The PDK used here is IHP SG13G2 with a modified .lib file: the timing, capacitance and power values were changed, while the .lef, .gds and wire RC files are unchanged. All results below are for the modified .lib, and differ from what the original PDK gives.

--- src/rtl/alu_issue_ctrl.sv ---
// alu_issue_ctrl: instruction issue controller in front of the tiny16 ALU.
// Accepts 16-bit instruction words over valid/ready, reads operands from an
// 8x16 register file, drives the ALU and writes its result back.
// Optional feature: define ALU_ISSUE_DIV0_TRAP_EN to reject DIV by zero
// at acceptance (err pulse, no issue) instead of issuing it.
module alu_issue_ctrl #(
  parameter int NREGS = 8,
  parameter int W     = 16
) (
  input  logic         clk,
  input  logic         rst,
  input  logic         instr_valid,
  output logic         instr_ready,
  input  logic [15:0]  instr,
  output logic [3:0]   alu_opcode,
  output logic         alu_ar_flag,
  output logic [W-1:0] alu_src1,
  output logic [W-1:0] alu_src2,
  output logic         alu_out_en,
  input  logic [W-1:0] alu_out,
  input  logic [3:0]   alu_flags,
  output logic [3:0]   flags,
  output logic         done,
  output logic         err,
  input  logic [2:0]   dbg_sel,
  output logic [W-1:0] dbg_data
);

  localparam int unsigned LP_NREGS = NREGS;

  typedef enum logic [1:0] {
    S_IDLE,
    S_ISSUE,
    S_CAPTURE,
    S_LOAD
  } state_t;

  state_t         r_state;
  logic [W-1:0]   r_rf [NREGS];
  logic [2:0]     r_rd;
  logic [7:0]     r_imm;
  logic [3:0]     r_opcode;
  logic           r_ar;
  logic [W-1:0]   r_src1;
  logic [W-1:0]   r_src2;
  logic           r_out_en;
  logic [3:0]     r_flags;
  logic           r_done;
  logic           r_err;

  logic [3:0]     w_op;
  logic [2:0]     w_rd;
  logic [2:0]     w_rs1;
  logic [2:0]     w_rs2;
  logic [W-1:0]   w_rs1_val;
  logic [W-1:0]   w_rs2_val;
  logic           w_is_alu;
  logic           w_is_ldi;
  logic           w_trap;
  logic           w_hs;

  // Ready only in IDLE and forced low while reset is held.
  assign instr_ready = rst & (r_state == S_IDLE);
  assign w_hs        = instr_valid & instr_ready;

  assign alu_opcode  = r_opcode;
  assign alu_ar_flag = r_ar;
  assign alu_src1    = r_src1;
  assign alu_src2    = r_src2;
  assign alu_out_en  = r_out_en;
  assign flags       = r_flags;
  assign done        = r_done;
  assign err         = r_err;
  assign dbg_data    = r_rf[dbg_sel];

  // Decode the instruction word and fetch operands for the acceptance edge.
  always_comb begin
    w_op      = instr[15:12];
    w_rd      = instr[10:8];
    w_rs1     = instr[7:5];
    w_rs2     = instr[4:2];
    w_rs1_val = r_rf[w_rs1];
    w_rs2_val = r_rf[w_rs2];
    w_is_alu  = (w_op >= 4'd3) && (w_op <= 4'd11);
    w_is_ldi  = (w_op == 4'd1);
`ifdef ALU_ISSUE_DIV0_TRAP_EN
    w_trap    = (w_op == 4'd6) && (w_rs2_val == '0);
`else
    w_trap    = 1'b0;
`endif
  end

  // Issue FSM with registered ALU drive, register-file writeback and pulses.
  always_ff @(posedge clk or negedge rst) begin
    if (!rst) begin
      r_state  <= S_IDLE;
      for (int unsigned i = 0; i < LP_NREGS; i++) begin
        r_rf[i] <= '0;
      end
      r_rd     <= '0;
      r_imm    <= '0;
      r_opcode <= '0;
      r_ar     <= 1'b0;
      r_src1   <= '0;
      r_src2   <= '0;
      r_out_en <= 1'b0;
      r_flags  <= '0;
      r_done   <= 1'b0;
      r_err    <= 1'b0;
    end else begin
      r_done <= 1'b0;
      r_err  <= 1'b0;
      unique case (r_state)
        S_IDLE: begin
          if (w_hs) begin
            if (w_is_alu && !w_trap) begin
              r_state  <= S_ISSUE;
              r_opcode <= w_op;
              r_ar     <= instr[11];
              r_src1   <= w_rs1_val;
              r_src2   <= w_rs2_val;
              r_out_en <= 1'b1;
              r_rd     <= w_rd;
            end else if (w_is_ldi) begin
              r_state <= S_LOAD;
              r_rd    <= w_rd;
              r_imm   <= instr[7:0];
            end else begin
              r_err <= 1'b1;
            end
          end
        end
        S_ISSUE: begin
          r_state <= S_CAPTURE;
        end
        S_CAPTURE: begin
          r_rf[r_rd] <= alu_out;
          r_flags    <= alu_flags;
          r_done     <= 1'b1;
          r_opcode   <= '0;
          r_ar       <= 1'b0;
          r_src1     <= '0;
          r_src2     <= '0;
          r_out_en   <= 1'b0;
          r_state    <= S_IDLE;
        end
        S_LOAD: begin
          r_rf[r_rd] <= {{(W-8){1'b0}}, r_imm};
          r_done     <= 1'b1;
          r_state    <= S_IDLE;
        end
        default: begin
          r_state <= S_IDLE;
        end
      endcase
    end
  end

endmodule
--- config.mk ---
export PLATFORM = ihp-sg13g2
export DESIGN_NAME = alu_issue_ctrl
export DESIGN_NICKNAME = d
export VERILOG_FILES = /design/src/rtl/alu_issue_ctrl.sv
export SDC_FILE = /design/constraint.sdc
export NUM_CORES = 1
export LEC_CHECK = 0
export BUFFER_PORTS_ARGS = -buffer_cell sg13g2_buf_2
export CAP_MARGIN = 20
export CORE_UTILIZATION = 35
export DETAILED_ROUTE_END_ITERATION = 8
export GPL_ROUTABILITY_DRIVEN = 0
export LIB_FILES = /design/modified/sg13g2_stdcell_typ_1p20V_25C.lib
export SETUP_SLACK_MARGIN = 0.3
export SLEW_MARGIN = 40
export SYNTH_ARGS = -nofsm -noshare
export SYNTH_HDL_FRONTEND = slang
export SYNTH_SLANG_ARGS = --single-unit
export TNS_END_PERCENT = 1
--- constraint.sdc ---
create_clock -name clk -period 1.8 [get_ports clk]
set_input_delay 0.18 -clock clk [delete_from_list [all_inputs] [get_ports clk]]
set_output_delay 0.18 -clock clk [all_outputs]
set_load 0.03 [all_outputs]
--- ihp-sg13g2_excerpts/config.mk ---
# Excerpt of ihp-sg13g2/config.mk
# A value set with ?= is a default, which the design's own settings replace.
export DONT_USE_CELLS += \
sg13g2_lgcp_1 \
sg13g2_sighold \
sg13g2_slgcp_1 \
sg13g2_dfrbp_2
export IO_PLACER_V ?= Metal2
export IO_PLACER_H ?= Metal3
export CORE_MARGIN ?= 17.5
export PLACE_DENSITY ?= 0.65
export MIN_ROUTING_LAYER    ?= Metal2
export MAX_ROUTING_LAYER    ?= Metal5
--- ihp-sg13g2_excerpts/tech.lef ---
# Excerpt of ihp-sg13g2/lef/sg13g2_tech.lef
LAYER Metal2
  TYPE ROUTING ;
  DIRECTION VERTICAL ;
  PITCH 0.48 ;
  WIDTH 0.20 ;
END Metal2
LAYER Metal3
  TYPE ROUTING ;
  DIRECTION HORIZONTAL ;
  PITCH 0.42 ;
  WIDTH 0.20 ;
END Metal3
LAYER Metal4
  TYPE ROUTING ;
  DIRECTION VERTICAL ;
  PITCH 0.48 ;
  WIDTH 0.20 ;
END Metal4
LAYER Metal5
  TYPE ROUTING ;
  DIRECTION HORIZONTAL ;
  PITCH 0.42 ;
  WIDTH 0.20 ;
END Metal5
# Excerpt of ihp-sg13g2/lef/sg13g2_stdcell.lef
SITE CoreSite
  CLASS CORE ;
  SIZE 0.48 BY 3.78 ;
END CoreSite
--- ihp-sg13g2_excerpts/setRC.tcl ---
# Excerpt of ihp-sg13g2/setRC.tcl
# kohm/um and pF/um, for estimates until the routed wires are extracted.
set_layer_rc -layer Metal2 -resistance 2.53519E-03 -capacitance 1.69121E-04
set_layer_rc -layer Metal3 -resistance 1.54329E-03 -capacitance 1.82832E-04
set_layer_rc -layer Metal4 -resistance 6.31424E-04 -capacitance 1.66454E-04
set_layer_rc -layer Metal5 -resistance 6.84051E-04 -capacitance 8.57431E-05
set_wire_rc -signal -resistance 2.07259E-03 -capacitance 1.73072E-04
set_wire_rc -clock -resistance 2.48603E-03 -capacitance 1.44812E-04
--- ihp-sg13g2_excerpts/modified/cells.lib ---
/* Modified .lib (not the original IHP SG13G2 values) */
/* Excerpt of the modified library that the flow read. It holds, for a selection of cell families,
   the type with the most instances after synthesis of run 1. Some cells of the worst setup path
   after layout of run 1 are included. Some of that path's arcs have their delay table, with only
   the index points near the path's slews and loads. The other tables are samples, cut to their
   first index points. Other cells, attributes and tables are omitted. */
/* /design/modified/sg13g2_stdcell_typ_1p20V_25C.lib (modified) */
library (sg13g2_stdcell_typ_1p20V_25C) {
  delay_model : table_lookup;
  capacitive_load_unit (1,pf);
  leakage_power_unit : "1pW";
  time_unit : "1ns";
  voltage_unit : "1V";
  nom_voltage : 1.2;
  power_lut_template (POWER_7x7ds1) {
    variable_1 : input_transition_time;
    variable_2 : total_output_net_capacitance;
  }
  lu_table_template (TIMING_DELAY_7x7ds1) {
    variable_1 : input_net_transition;
    variable_2 : total_output_net_capacitance;
  }
  power_lut_template (passive_POWER_7x1ds1) {
    variable_1 : input_transition_time;
  }
  cell (sg13g2_a21oi_1) {
    area : 9.072;
    cell_leakage_power : 66.3967;
    pin (Y) {
      direction : "output";
      function : "!((A1*A2)+B1)";
      max_capacitance : 0.3;
      timing () {
        related_pin : "A1";
        timing_sense : negative_unate;
        timing_type : combinational;
        cell_rise (TIMING_DELAY_7x7ds1) {
          index_1 ("0.0186, 0.0966, 0.174");
          index_2 ("0.001, 0.0234, 0.039");
          values ( \
            "0.0802164, 0.305582, 0.459539", \
            "0.124228, 0.361087, 0.515768", \
            "0.14832, 0.407753, 0.564403" \
          );
        }
      }
    }
    pin (A1) {
      direction : "input";
      capacitance : 0.00364684;
    }
    pin (A2) {
      direction : "input";
      capacitance : 0.00368988;
    }
    pin (B1) {
      direction : "input";
      capacitance : 0.00348273;
    }
  }
  cell (sg13g2_and2_1) {
    area : 9.072;
    cell_leakage_power : 115.592;
    pin (X) {
      direction : "output";
      function : "(A*B)";
      max_capacitance : 0.3;
      timing () {
        related_pin : "A";
        timing_sense : positive_unate;
        timing_type : combinational;
        cell_rise (TIMING_DELAY_7x7ds1) {
          index_1 ("0.0186, 0.0966");
          index_2 ("0.001, 0.0234");
          values ( \
            "0.108065, 0.220184", \
            "0.160534, 0.274239" \
          );
        }
      }
    }
    pin (A) {
      direction : "input";
      capacitance : 0.00353416;
    }
    pin (B) {
      direction : "input";
      capacitance : 0.00352521;
    }
  }
  cell (sg13g2_buf_2) {
    area : 9.072;
    cell_leakage_power : 81.6953;
    pin (X) {
      direction : "output";
      function : "A";
      max_capacitance : 0.6;
    }
    pin (A) {
      direction : "input";
      capacitance : 0.00295976;
    }
  }
  cell (sg13g2_buf_8) {
    area : 23.5872;
    pin (X) {
      direction : "output";
      function : "A";
      max_capacitance : 2.4;
      timing () {
        related_pin : "A";
        timing_sense : positive_unate;
        timing_type : combinational;
        cell_fall (TIMING_DELAY_7x7ds1) {
          index_1 ("0.0186, 0.0966, 0.174");
          index_2 ("0.001, 0.1872");
          values ( \
            "0.104017, 0.212164", \
            "0.165327, 0.275469", \
            "0.206146, 0.319859" \
          );
        }
      }
    }
    pin (A) {
      direction : "input";
      capacitance : 0.00967933;
    }
  }
  cell (sg13g2_dfrbpq_1) {
    area : 48.9888;
    cell_leakage_power : 250.153;
    pin (Q) {
      direction : "output";
      function : "IQ";
      max_capacitance : 0.3;
    }
    pin (CLK) {
      direction : "input";
      capacitance : 0.00329592;
      internal_power () {
        rise_power (passive_POWER_7x1ds1) {
          index_1 ("0.0186, 0.0966, 0.174");
          values ( \
            "0.00596527, 0.00575667, 0.00577093" \
          );
        }
      }
    }
    pin (D) {
      direction : "input";
      capacitance : 0.00168935;
    }
    pin (RESET_B) {
      direction : "input";
      capacitance : 0.00605313;
    }
    ff (IQ,IQN) {
      clear : "RESET_B'";
      clocked_on : "CLK";
      next_state : "D";
    }
  }
  cell (sg13g2_dfrbpq_2) {
    area : 50.8032;
    pin (Q) {
      direction : "output";
      function : "IQ";
      max_capacitance : 0.6;
      timing () {
        related_pin : "CLK";
        timing_sense : non_unate;
        timing_type : rising_edge;
        cell_fall (TIMING_DELAY_7x7ds1) {
          index_1 ("0.0186, 0.0966");
          index_2 ("0.001, 0.0468, 0.078");
          values ( \
            "0.241854, 0.332295, 0.383131", \
            "0.296341, 0.386677, 0.437568" \
          );
        }
      }
    }
    pin (CLK) {
      direction : "input";
      capacitance : 0.00330708;
    }
    pin (D) {
      direction : "input";
      capacitance : 0.0016937;
    }
    pin (RESET_B) {
      direction : "input";
      capacitance : 0.00610556;
    }
    ff (IQ,IQN) {
      clear : "RESET_B'";
      clocked_on : "CLK";
      next_state : "D";
    }
  }
  cell (sg13g2_inv_1) {
    area : 5.4432;
    cell_leakage_power : 27.7214;
    pin (Y) {
      direction : "output";
      function : "!(A)";
      max_capacitance : 0.3;
      timing () {
        related_pin : "A";
        timing_sense : negative_unate;
        timing_type : combinational;
        cell_rise (TIMING_DELAY_7x7ds1) {
          index_1 ("0.0186, 0.0966, 0.174");
          index_2 ("0.001, 0.0234");
          values ( \
            "0.0228268, 0.0942356", \
            "0.0442151, 0.141391", \
            "0.0548998, 0.178743" \
          );
        }
      }
    }
    pin (A) {
      direction : "input";
      capacitance : 0.00355564;
    }
  }
  cell (sg13g2_mux2_1) {
    area : 18.144;
    pin (X) {
      direction : "output";
      function : "(!S*A0)+(S*A1)";
      max_capacitance : 0.3;
      timing () {
        related_pin : "A1";
        timing_sense : positive_unate;
        timing_type : combinational;
        cell_fall (TIMING_DELAY_7x7ds1) {
          index_1 ("0.0186, 0.0966");
          index_2 ("0.001, 0.0234, 0.039");
          values ( \
            "0.169739, 0.300594, 0.366249", \
            "0.225181, 0.357765, 0.423761" \
          );
        }
      }
    }
    pin (A0) {
      direction : "input";
      capacitance : 0.00336447;
    }
    pin (A1) {
      direction : "input";
      capacitance : 0.00349038;
    }
    pin (S) {
      direction : "input";
      capacitance : 0.00611088;
    }
  }
  cell (sg13g2_mux4_1) {
    area : 38.1024;
    cell_leakage_power : 348.731;
    pin (X) {
      direction : "output";
      function : "(A0*(!S0*!S1))+(A1*(S0*!S1))+(A2*(!S0*S1))+(A3*(S0*S1))";
      max_capacitance : 0.3;
      timing () {
        related_pin : "A2";
        timing_sense : positive_unate;
        timing_type : combinational;
        cell_fall (TIMING_DELAY_7x7ds1) {
          index_1 ("0.0186, 0.0966");
          index_2 ("0.001, 0.0234, 0.039");
          values ( \
            "0.297297, 0.439133, 0.508406", \
            "0.353201, 0.495056, 0.565103" \
          );
        }
      }
      internal_power () {
        related_pin : "S1";
        rise_power (POWER_7x7ds1) {
          index_1 ("0.0186, 0.0966");
          index_2 ("0.001, 0.0234");
          values ( \
            "0.006321, 0.00657532", \
            "0.00657039, 0.00687843" \
          );
        }
      }
    }
    pin (A0) {
      direction : "input";
      capacitance : 0.0033667;
    }
    pin (A1) {
      direction : "input";
      capacitance : 0.00333929;
    }
    pin (A2) {
      direction : "input";
      capacitance : 0.00336507;
    }
    pin (A3) {
      direction : "input";
      capacitance : 0.0034398;
    }
    pin (S0) {
      direction : "input";
      capacitance : 0.00998102;
    }
    pin (S1) {
      direction : "input";
      capacitance : 0.00607184;
    }
  }
  cell (sg13g2_nand2_1) {
    area : 7.2576;
    cell_leakage_power : 50.3723;
    pin (Y) {
      direction : "output";
      function : "!(A*B)";
      max_capacitance : 0.3;
      timing () {
        related_pin : "A";
        timing_sense : negative_unate;
        timing_type : combinational;
        cell_rise (TIMING_DELAY_7x7ds1) {
          index_1 ("0.0186, 0.0966, 0.174");
          index_2 ("0.001, 0.0234, 0.039");
          values ( \
            "0.0258985, 0.0990207, 0.148309", \
            "0.0498244, 0.147645, 0.198692", \
            "0.0617644, 0.186171, 0.243315" \
          );
        }
      }
    }
    pin (A) {
      direction : "input";
      capacitance : 0.00305909;
    }
    pin (B) {
      direction : "input";
      capacitance : 0.00315681;
    }
  }
  cell (sg13g2_nor2_1) {
    area : 7.2576;
    cell_leakage_power : 42.291;
    pin (Y) {
      direction : "output";
      function : "!(A+B)";
      max_capacitance : 0.3;
      timing () {
        related_pin : "A";
        timing_sense : negative_unate;
        timing_type : combinational;
        cell_rise (TIMING_DELAY_7x7ds1) {
          index_1 ("0.0186, 0.0966");
          index_2 ("0.001, 0.0234");
          values ( \
            "0.0654387, 0.269751", \
            "0.102353, 0.318302" \
          );
        }
      }
    }
    pin (A) {
      direction : "input";
      capacitance : 0.00453061;
    }
    pin (B) {
      direction : "input";
      capacitance : 0.0043494;
    }
  }
  cell (sg13g2_o21ai_1) {
    area : 9.072;
    cell_leakage_power : 107.644;
    pin (Y) {
      direction : "output";
      function : "!((A1+A2)*B1)";
      max_capacitance : 0.3;
      timing () {
        related_pin : "A1";
        timing_sense : negative_unate;
        timing_type : combinational;
        cell_rise (TIMING_DELAY_7x7ds1) {
          index_1 ("0.0186, 0.0966, 0.174");
          index_2 ("0.001, 0.0234");
          values ( \
            "0.122988, 0.411474", \
            "0.175441, 0.471099", \
            "0.209547, 0.522128" \
          );
        }
      }
      internal_power () {
        related_pin : "B1";
        rise_power (POWER_7x7ds1) {
          index_1 ("0.0186, 0.0966");
          index_2 ("0.001, 0.0234");
          values ( \
            "0.00100116, 0.00130476", \
            "0.000910496, 0.00116523" \
          );
        }
      }
    }
    pin (A1) {
      direction : "input";
      capacitance : 0.00384357;
    }
    pin (A2) {
      direction : "input";
      capacitance : 0.00380828;
    }
    pin (B1) {
      direction : "input";
      capacitance : 0.00365898;
    }
  }
}
(results with the modified .lib)
* Use of the excerpt's cells after synthesis of run 1 *
instances and area
  cell type                      number  area of all instances (µm²)
  dfrbpq_1                       185     9062.9
  o21ai_1                        101     916.3
  mux4_1                         96      3657.8
  mux2_1                         95      1723.7
  nand2_1                        76      551.6
  inv_1                          39      212.3
  a21oi_1                        35      317.5
  nor2_1                         34      246.8
  buf_2                          32      290.3
  and2_1                         20      181.4
  buf_8                          12      283.0
  types not in the excerpt (16)  97      1083.2
  all cells                      822     18526.8

* Cell delays on the worst setup path of the routed design of run 1 *
With extracted wires. A load is pins plus wire; the timer also models wire resistance, so a delay can differ from the table's value at that load.

start of the path
  path type = reg-to-output
  clock arrival at the launching flip-flop = 0.7224 ns

arc by arc
  cell type  timing arc  edge in and out  input wire delay (ns)  slew at the input (ns)  fanout  output load (pF)  arc delay (ns)  output arrival (ns)
  dfrbpq_2   CLK to Q    rise to fall     0.0000                 0.0532                  4       0.0261            0.3153          1.0377
  mux4_1     A2 to X     fall to fall     0.0005                 0.0761                  1       0.0063            0.3718          1.4101
  mux2_1     A1 to X     fall to fall     0.0001                 0.0831                  1       0.0138            0.2912          1.7014
  buf_8      A to X      fall to fall     0.0002                 0.1163                  1       0.0342            0.1953          1.8968

end of the path
  data arrival time = 1.8976 ns
  data required time = 1.6200 ns
  path slack = -0.2776 ns

(results with the modified .lib)
==> results.py, run 1 <==
metrics = {
    "outcome": {
        "status": "finished with violations",
        "violations": "fanout limit, setup timing",
    },
    "finish": {
        "layout-drive-gt1-share_pct": 39.40,
        "final-seq-area_sq_um": 9304,
        "area_growth_pct": 32.40,
        "fin_nets": 1206,
        "antenna_cells": 0,
        "fill_cells": 2826,
        "multi_input_area_sq_um": 8379,
        "instances_no_fill": 1170,
        "fin_util_pct": 47.14,
    },
    "detailed_routing": {
        "drt_iter0_drc": 472,
        "finalWirelength_um": 43710,
        "drc_errors": 0,
        "metal2Wirelength_um": 22280,
        "vias": 7871,
        "viasPerCell": 6.727,
        "dr_wl_metal3_um": 20430,
        "metal4_length_um": 995,
        "routedWlPerCell_um": 37.36,
        "dr.pass1.iters": 5,
        "postRouteAntennaNets": 0,
    },
    "synth": {
        "ys_seq_area_share_pct": 48.92,
        "synth-compound-area-share_pct": 7.512,
        "synth.area.top_cells": "dfrbpq_1, mux4_1, mux2_1",
        "syn_inst": 822,
        "syn_nets": 864,
        "yosys.area.top_type": "dfrbpq_1",
        "synth_xor_area_share_pct": 0,
        "synth-seq-cells": 185,
        "synth_warnings": 1,
        "synth_top_area_share_pct": 48.92,
        "synth-simple-area-share_pct": 8.217,
        "synth_comb_area_leader": "multiplexers",
        "syn-cell-area_sq_um": 18530,
        "avgSynthCellArea_sq_um": 22.54,
        "ys_types": 27,
        "yosys-mux-area-fraction_pct": 29.05,
    },
    "clocking": {
        "cts_tree": "built",
        "clockBufferDepth": 3,
        "h-tree-depth": 5,
        "clkLatencyLatePin_ns": 0.73,
        "clkTransAtPathRegs_ns": 0.05,
        "numClockSinks": 185,
        "cts_made_buffers": 49,
        "root_buffer": "buf_8",
    },
    "timing": {
        "setup_tns_ns": -7.769,
        "worst_clock_skew_ns": 0.01541,
        "post-route-period-util_pct": 115.4,
        "finalHoldViolCount": 0,
        "drv_fanout": 1,
        "period_needed_ns": 2.078,
        "setup_ws_ns": -0.2776,
        "tightestPinTransition_ns": 0.4637,
        "setup_viol": 64,
        "rsz0062_at_grt": "yes",
        "maxSlewViolCount": 0,
        "slew_headroom_pct": 81.51,
        "timing.hold.ws_ns": 0.07040,
        "max_freq_mhz": 481.3,
    },
    "floorplanning": {
        "die_w_um": 265.1,
        "start_util_pct": 35.60,
        "die-area_sq_um": 70260,
        "taps": 0,
        "rows": 60,
        "fp.dieH_um": 265.1,
        "coreArea_sq_um": 52040,
        "pin_count": 103,
    },
    "setup_path": {
        "crit_required_ns": 1.62,
        "cp-start-kind": "register",
        "end_kind": "output pin",
        "worstSetupPathType": "register to output pin",
        "cp.arrival_ns": 1.90,
        "critical_path.max_fanout": 4,
    },
    "global_routing": {
        "grt_pass1_wl_um": 64350,
        "grt_pass1_vias": 8267,
        "grt_max_degree": 17,
        "groute.usage.overall_pct": 8.096,
        "antenna_found_initial": 0,
        "overflow": 0,
    },
    "placement": {
        "pre_cts_slack_ns": -0.2863,
        "dp_cells": 1026,
        "port_buffers": 102,
        "hpwl_um": 31590,
    },
    "flow_run": {
        "timing.max_cap.violations": 0,
    },
    "min_path": {
        "hp-class": "input pin to register",
    },
    "pwr": {
        "p_per_area_nw_per_um2": 535.1,
        "p_leak_nw": 1457,
        "max-vdd-ir-drop_mv": 9.400,
    },
}
path summary, 6_finish.rpt:
path                        startpoint     endpoint  slack [ns]  cells after the start
min in group asynchronous          rst   r_state[0]        0.41                      3
setup reg to reg            r_state[0]  alu_src2[5]       -0.13                      6
hold reg to reg            alu_src1[1]  alu_src1[1]        0.48                      2
hold / removal               instr[15]   r_state[1]        0.07                      4
setup / recovery              r_rf[67]  dbg_data[3]       -0.28                      3
max in group asynchronous          rst     r_rf[13]        0.72                      5
cell usage after synthesis:
cell	instances
buf_4	8
nand2_1	76
buf_16	3
nand4_1	1
a21o_2	1
mux4_1	96
a21oi_2	9
inv_1	39
o21ai_1	101
buf_1	18
and3_2	1
nor2b_1	3
nor3_1	1
buf_2	32
nand3_1	38
nor2_1	34
dfrbpq_1	185
mux2_1	95
nand2b_1	4
nand2_2	1
and2_1	20
a21oi_1	35
nor2_2	6
nand2b_2	1
buf_8	12
a21o_1	1
nor4_1	1
cell usage in the layout (no fill, tap or decap), types with 26 or more instances in the layout:
master    Yosys  routed
mux2_1       95      87
a21oi_1      35      31
buf_1        18     113
dfrbpq_1    185      52
buf_2        32     112
o21ai_1     101     101
buf_4         8      26
inv_1        39      46
buf_16        3      32
nand3_1      38      38
dfrbpq_2      0     133
nor2_1       34      31
buf_8        12     109
mux4_1       96      96
nand2_1      76      72
area by class of cell:
class	count	area share, %
inverter	39	0.8654
clock buffer	50	6.162
timing repair buffer	364	20.73
sequential	185	37.93
multi-input combinational	525	34.16
clock inverter	7	0.1553
state kept, by name, summed over array words and instances (netlist names), 2 cells and up:
register,cells
r_state,2
alu_opcode,4
alu_src1,16
flags,4
alu_src2,16
r_rd,3
r_rf,128
r_imm,8
power by group:
group          switching [mW]  internal, mW
combinational            2.07          2.01
sequential              0.887          4.12
clock                    1.50          2.53
critical path, cell delays in order (launching register included):
cell and delay, ns:
dfrbpq_2 0.32, mux4_1 0.37, mux2_1 0.29, buf_8 0.20
through the flow:
step                      power, mW  cell area [sq um]
after floorplan               6.964              18560
after global placement        8.199              20930
after detailed placement      8.297              20950
after CTS                     12.88              24150
after global routing          13.77              24530
final                         13.13              24530
per-layer routing:
metal   GRT usage, %  vias to the layer above  share of wire [%]
Metal5             0                        -                  0
Metal4        0.1103                        2                2.3
Metal3         13.60                      140                 47
Metal2         19.17                     3783                 51
Metal1             -                     3946                  -
repair_timing:
| action | CTS | global route |
|---|---|---|
| setup buffers | 47 | 18 |
| hold endpoints to repair | 57 | 0 |
| gates resized for setup | 195 | 50 |
| endpoints found under the setup margin | 199 | 218 |
| hold buffers | 22 | 0 |
| pin swaps | 61 | 17 |
| gates cloned | 0 | 0 |
logic make-up (layout without fill, tap and decap cells):
family                 count (synthesis)  after routing
and+or+nand+nor                      187            187
muxes                                191            191
buffers and inverters                112            460
AOI/OAI and AO/OA                    147            147
DFF                                  185            185
No activity file was read; power rests on OpenSTA's default activity.
==> run 2, diff against run 1 <==
Settings changed: BUFFER_PORTS_ARGS -buffer_cell sg13g2_buf_2 to default, DONT_BUFFER_PORTS from default to 1.
Clock period 1.8 ns to 2.7 ns, I/O delays scaled along.
(results with the modified .lib)
==> results.py, run 2 (same netlist as run 1, synthesis figures left out) <==
metrics = {
    "outcome": {
        "status": "finished with violations",
        "violations": "hold timing, fanout limit",
    },
    "global_routing": {
        "antenna_found_initial": 0,
        "grt_pass1_wl_um": 57390,
        "grt_pass1_vias": 7173,
        "groute.usage.overall_pct": 7.291,
        "grt_max_degree": 188,
        "overflow": 0,
    },
    "clocking": {
        "clkLatencyLatePin_ns": 0.73,
        "cts_made_buffers": 49,
        "root_buffer": "buf_8",
        "clockBufferDepth": 3,
        "h-tree-depth": 5,
        "numClockSinks": 185,
        "clkTransAtPathRegs_ns": 0.05,
        "cts_tree": "built",
    },
    "timing": {
        "setup_viol": 0,
        "slew_headroom_pct": 77.42,
        "period_needed_ns": 2.283,
        "timing.hold.ws_ns": -0.2293,
        "max_freq_mhz": 438.1,
        "tightestPinTransition_ns": 0.5662,
        "drv_fanout": 1,
        "maxSlewViolCount": 0,
        "setup_tns_ns": 0,
        "finalHoldViolCount": 160,
        "worst_clock_skew_ns": 0.01123,
        "post-route-period-util_pct": 84.54,
        "rsz0062_at_grt": "yes",
    },
    "setup_path": {
        "path_cells": "buf_1 > nor2b_1 > nand2_1 > buf_1 > o21ai_1",
        "path_buf_inv": 2,
        "crit_path_max_incr_delay_ns": 0.42,
        "end_kind": "register",
        "worstSetupPathType": "register to register",
        "path_common_cell": "buf_1",
        "critPathSlowestCell": "dfrbpq_1",
        "crit_required_ns": 3.17,
        "critical_path.max_fanout": 8,
        "cp.arrival_ns": 2.76,
        "cp-start-kind": "register",
        "cp_top_family": "buffers and inverters",
    },
    "floorplanning": {
        "start_util_pct": 35.60,
        "die_w_um": 265.1,
        "rows": 60,
        "taps": 0,
        "coreArea_sq_um": 52040,
        "fp.dieH_um": 265.1,
        "die-area_sq_um": 70260,
        "pin_count": 103,
    },
    "finish": {
        "instances_no_fill": 897,
        "layout_commonest_cell": "dfrbpq_1",
        "final_cell_mix": "dfrbpq_1, o21ai_1, mux4_1",
        "area_growth_pct": 8.736,
        "largest_register_ffs": 128,
        "antenna_cells": 0,
        "regMostFlops": "r_rf",
        "fin_util_pct": 38.71,
        "fin_nets": 934,
        "layout-drive-gt1-share_pct": 8.584,
    },
    "pwr": {
        "p_per_area_nw_per_um2": 384.0,
        "power_mw": 7.736,
        "max-vdd-ir-drop_mv": 3.831,
        "p_leak_nw": 1641,
    },
    "detailed_routing": {
        "finalWirelength_um": 39080,
        "metal4_length_um": 799,
        "dr_wl_metal3_um": 19110,
        "metal2Wirelength_um": 19140,
        "viasPerCell": 7.623,
        "dr.pass1.iters": 5,
        "drt_iter0_drc": 376,
        "vias": 6838,
        "routedWlPerCell_um": 43.57,
        "postRouteAntennaNets": 0,
        "top_layer": "Metal5",
        "drc_errors": 0,
    },
    "min_path": {
        "hp-class": "input pin to asynchronous set/reset pin",
    },
    "placement": {
        "port_buffers": 0,
        "hpwl_um": 25700,
        "dp_cells": 804,
    },
    "flow_run": {
        "timing.max_cap.violations": 0,
    },
}
-- run 2: final timing paths --
| kind | from | to | depth (start not counted) | slack [ns] |
|---|---|---|---|---|
| min in group clk | instr[4] | alu_src2[8] | 3 | -0.01 |
| worst min register to register | r_rf[106] | r_rf[106] | 2 | 0.50 |
| worst max register to register | r_state[1] | r_rf[124] | 5 | 0.42 |
| worst min-delay path | rst | r_rf[59] | 0 | -0.23 |
| max in group asynchronous | rst | alu_src1[0] | 0 | 2.66 |
| worst max-delay path | r_state[1] | r_rf[124] | 5 | 0.42 |
-- run 2: layout make-up --
class                           count  area [sq um]
Fill cell                        3051         31890
Sequential cell                   185          9063
Multi-Input combinational cell    525          8295
Clock buffer                       49          1504
Timing Repair Buffer               92          1032
Inverter                           39         212.3
Clock inverter                      7         38.10
-- run 2: per-layer routing --
metal / track usage (%) / up-vias
Metal5: 0 / -
Metal4: 0.1287 / 4
Metal3: 12.79 / 111
Metal2: 16.56 / 3334
Metal1: - / 3389
-- run 2: stage by stage --
| step | cell area [sq um] | setup WS (ns) |
|---|---|---|
| 2_1_floorplan | 18530 | 0.7548 |
| 3_3_place_gp | 18010 | 0.4298 |
| 3_5_place_dp | 18010 | 0.3244 |
| 4_1_cts | 20120 | 0.3426 |
| 5_1_grt | 20150 | 0.2384 |
| 6_report | 20150 | 0.4175 |
-- run 2: power breakdown --
group          internal (mW)  total, mW  switching (mW)
clock                   1.69       2.68           0.990
sequential              2.67       3.53           0.861
combinational          0.802       1.53           0.726
total                   5.16       7.74            2.58
-- run 2: timing repair --
item,in CTS,in global routing
setup buffers,0,2
endpoints found under the setup margin,0,32
hold endpoints to repair,101,0
hold buffers,35,0
resized for setup,0,0
==> run 3, diff against run 2 <==
Clock period 2.7 ns to 2.25 ns, I/O delays scaled along.
(results with the modified .lib)
==> results.py, run 3 (same netlist as run 1, synthesis figures left out) <==
metrics = {
    "finish": {
        "fin_nets": 977,
        "instances_no_fill": 940,
        "area_growth_pct": 12.21,
        "final_cell_mix": "dfrbpq_1, o21ai_1, mux4_1",
        "regMostFlops": "r_rf",
        "largest_register_ffs": 128,
        "stdcell_area_sq_um": 20790,
        "layout-drive-gt1-share_pct": 18.19,
        "antenna_cells": 0,
        "layout_commonest_cell": "dfrbpq_1",
    },
    "floorplanning": {
        "taps": 0,
        "coreArea_sq_um": 52040,
        "die_w_um": 265.1,
        "start_util_pct": 35.60,
        "fp.dieH_um": 265.1,
        "rows": 60,
        "pin_count": 103,
        "die-area_sq_um": 70260,
    },
    "clocking": {
        "clockBufferDepth": 3,
        "clkTransAtPathRegs_ns": 0.05,
        "h-tree-depth": 5,
        "clkLatencyLatePin_ns": 0.74,
        "numClockSinks": 185,
        "root_buffer": "buf_8",
        "cts_tree": "built",
        "cts_made_buffers": 49,
    },
    "setup_path": {
        "crit_required_ns": 2.03,
        "cp.arrival_ns": 1.83,
        "r2r_setup_slack_ns": 0.23,
        "end_kind": "output pin",
        "reg2regPathDepth": 6,
        "cp-start-kind": "register",
        "critical_path.max_fanout": 4,
        "regToRegEndpoint": "alu_src2[5]",
        "path_cells": "mux4_1 > mux2_1",
        "r2r_start": "r_state[0]",
        "crit_path_max_incr_delay_ns": 0.40,
        "critPathSlowestCell": "mux4_1",
        "crit_start": "r_rf[66]",
        "critPathCapture": "dbg_data[2]",
        "worstSetupPathType": "register to output pin",
    },
    "timing": {
        "timing.hold.ws_ns": -0.2752,
        "setup_viol": 0,
        "maxSlewViolCount": 0,
        "rsz0062_at_grt": "yes",
        "drv_fanout": 1,
        "max_freq_mhz": 485.7,
        "setup_tns_ns": 0,
        "tightestPinTransition_ns": 0.6301,
        "slew_headroom_pct": 74.87,
        "post-route-period-util_pct": 91.51,
        "worst_clock_skew_ns": 0.03308,
        "finalHoldViolCount": 185,
        "period_needed_ns": 2.059,
    },
    "detailed_routing": {
        "vias": 6966,
        "drc_errors": 0,
        "drt_iter0_drc": 321,
        "routedWlPerCell_um": 42.07,
        "dr.pass1.iters": 5,
        "postRouteAntennaNets": 0,
        "viasPerCell": 7.411,
        "finalWirelength_um": 39540,
    },
    "placement": {
        "placed_area_sq_um": 18250,
        "port_buffers": 0,
        "dp_cells": 821,
        "hpwl_um": 25560,
    },
    "global_routing": {
        "grt_pass1_wl_um": 57100,
        "grt_max_degree": 188,
        "antenna_found_initial": 0,
        "overflow": 0,
        "grt_pass1_vias": 7256,
        "groute.usage.overall_pct": 7.250,
    },
    "min_path": {
        "hp-class": "input pin to asynchronous set/reset pin",
    },
    "pwr": {
        "p_leak_nw": 1607,
        "max-vdd-ir-drop_mv": 11.63,
        "p_per_area_nw_per_um2": 452.4,
    },
    "flow_run": {
        "timing.max_cap.violations": 0,
    },
    "outcome": {
        "status": "finished with violations",
        "violations": "hold timing, fanout limit",
    },
}
run 3: cell types whose count changed in the layout (fill, tap and decap cells not counted), moves of 5 or more:
cell | previous run | this run
mux2_1 | 95 | 81
mux2_2 | 0 | 14
dfrbpq_2 | 0 | 49
dfrbpq_1 | 185 | 136
dlygate4sd3_1 | 35 | 40
buf_1 | 48 | 60
buf_8 | 34 | 41
buf_2 | 5 | 23
run 3: what timing repair did:
item                       4_1_cts  5_1_grt
hold endpoints to repair       141        2
setup buffers                    1       21
pin swaps                        1        1
setup endpoints to repair      132      176
gates resized for setup         25       55
hold buffers                    39        1
run 3: worst max-delay path, delay by kind of cell, from the launching register on:
kind | cells | cell delay (ns)
DFF | 1 | 0.32
muxes | 2 | 0.80
run 3: how the worst min path moves through the flow:
stage / slack, ns / end / startpoint
after detailed placement: 0.40 / alu_opcode[2] / instr[14]
after global routing: 0.01 / alu_src2[3] / instr[4]
after CTS: 0.002 / r_rf[56] / rst
after global placement: 0.40 / alu_ar_flag / instr[11]
final: -0.28 / r_rf[11] / rst
after floorplan: 0.32 / done / r_state[1]
run 3: power by group:
group	switching, mW	internal, mW
clock	1.18	2.02
combinational	0.917	1.03
sequential	1.01	3.24
total	3.11	6.29
run 3: layout make-up:
| cell class | count | area (sq um) |
|---|---|---|
| Clock buffer | 49 | 1504 |
| Clock inverter | 7 | 38.10 |
| Fill cell | 3055 | 31250 |
| Inverter | 39 | 212.3 |
| Multi-Input combinational cell | 525 | 8339 |
| Sequential cell | 185 | 9152 |
| Timing Repair Buffer | 135 | 1544 |
run 3: layer usage:
layer	global-route usage, %	routed length (um)
Metal2	16.58	19450
Metal4	0	676
Metal5	0	0
Metal3	12.73	19420
run 3: per-stage QoR:
stage / total power [mW] / utilization [%] / worst slack (ns)
floorplan: 5.569 / - / 0.3948
global placement: 6.015 / 35.08 / 0.1235
detailed placement: 6.073 / 35.08 / 0.08978
CTS: 9.349 / 39.39 / 0.1492
global route: 9.894 / 39.95 / 0.1022
finish: 9.406 / 39.95 / 0.1911
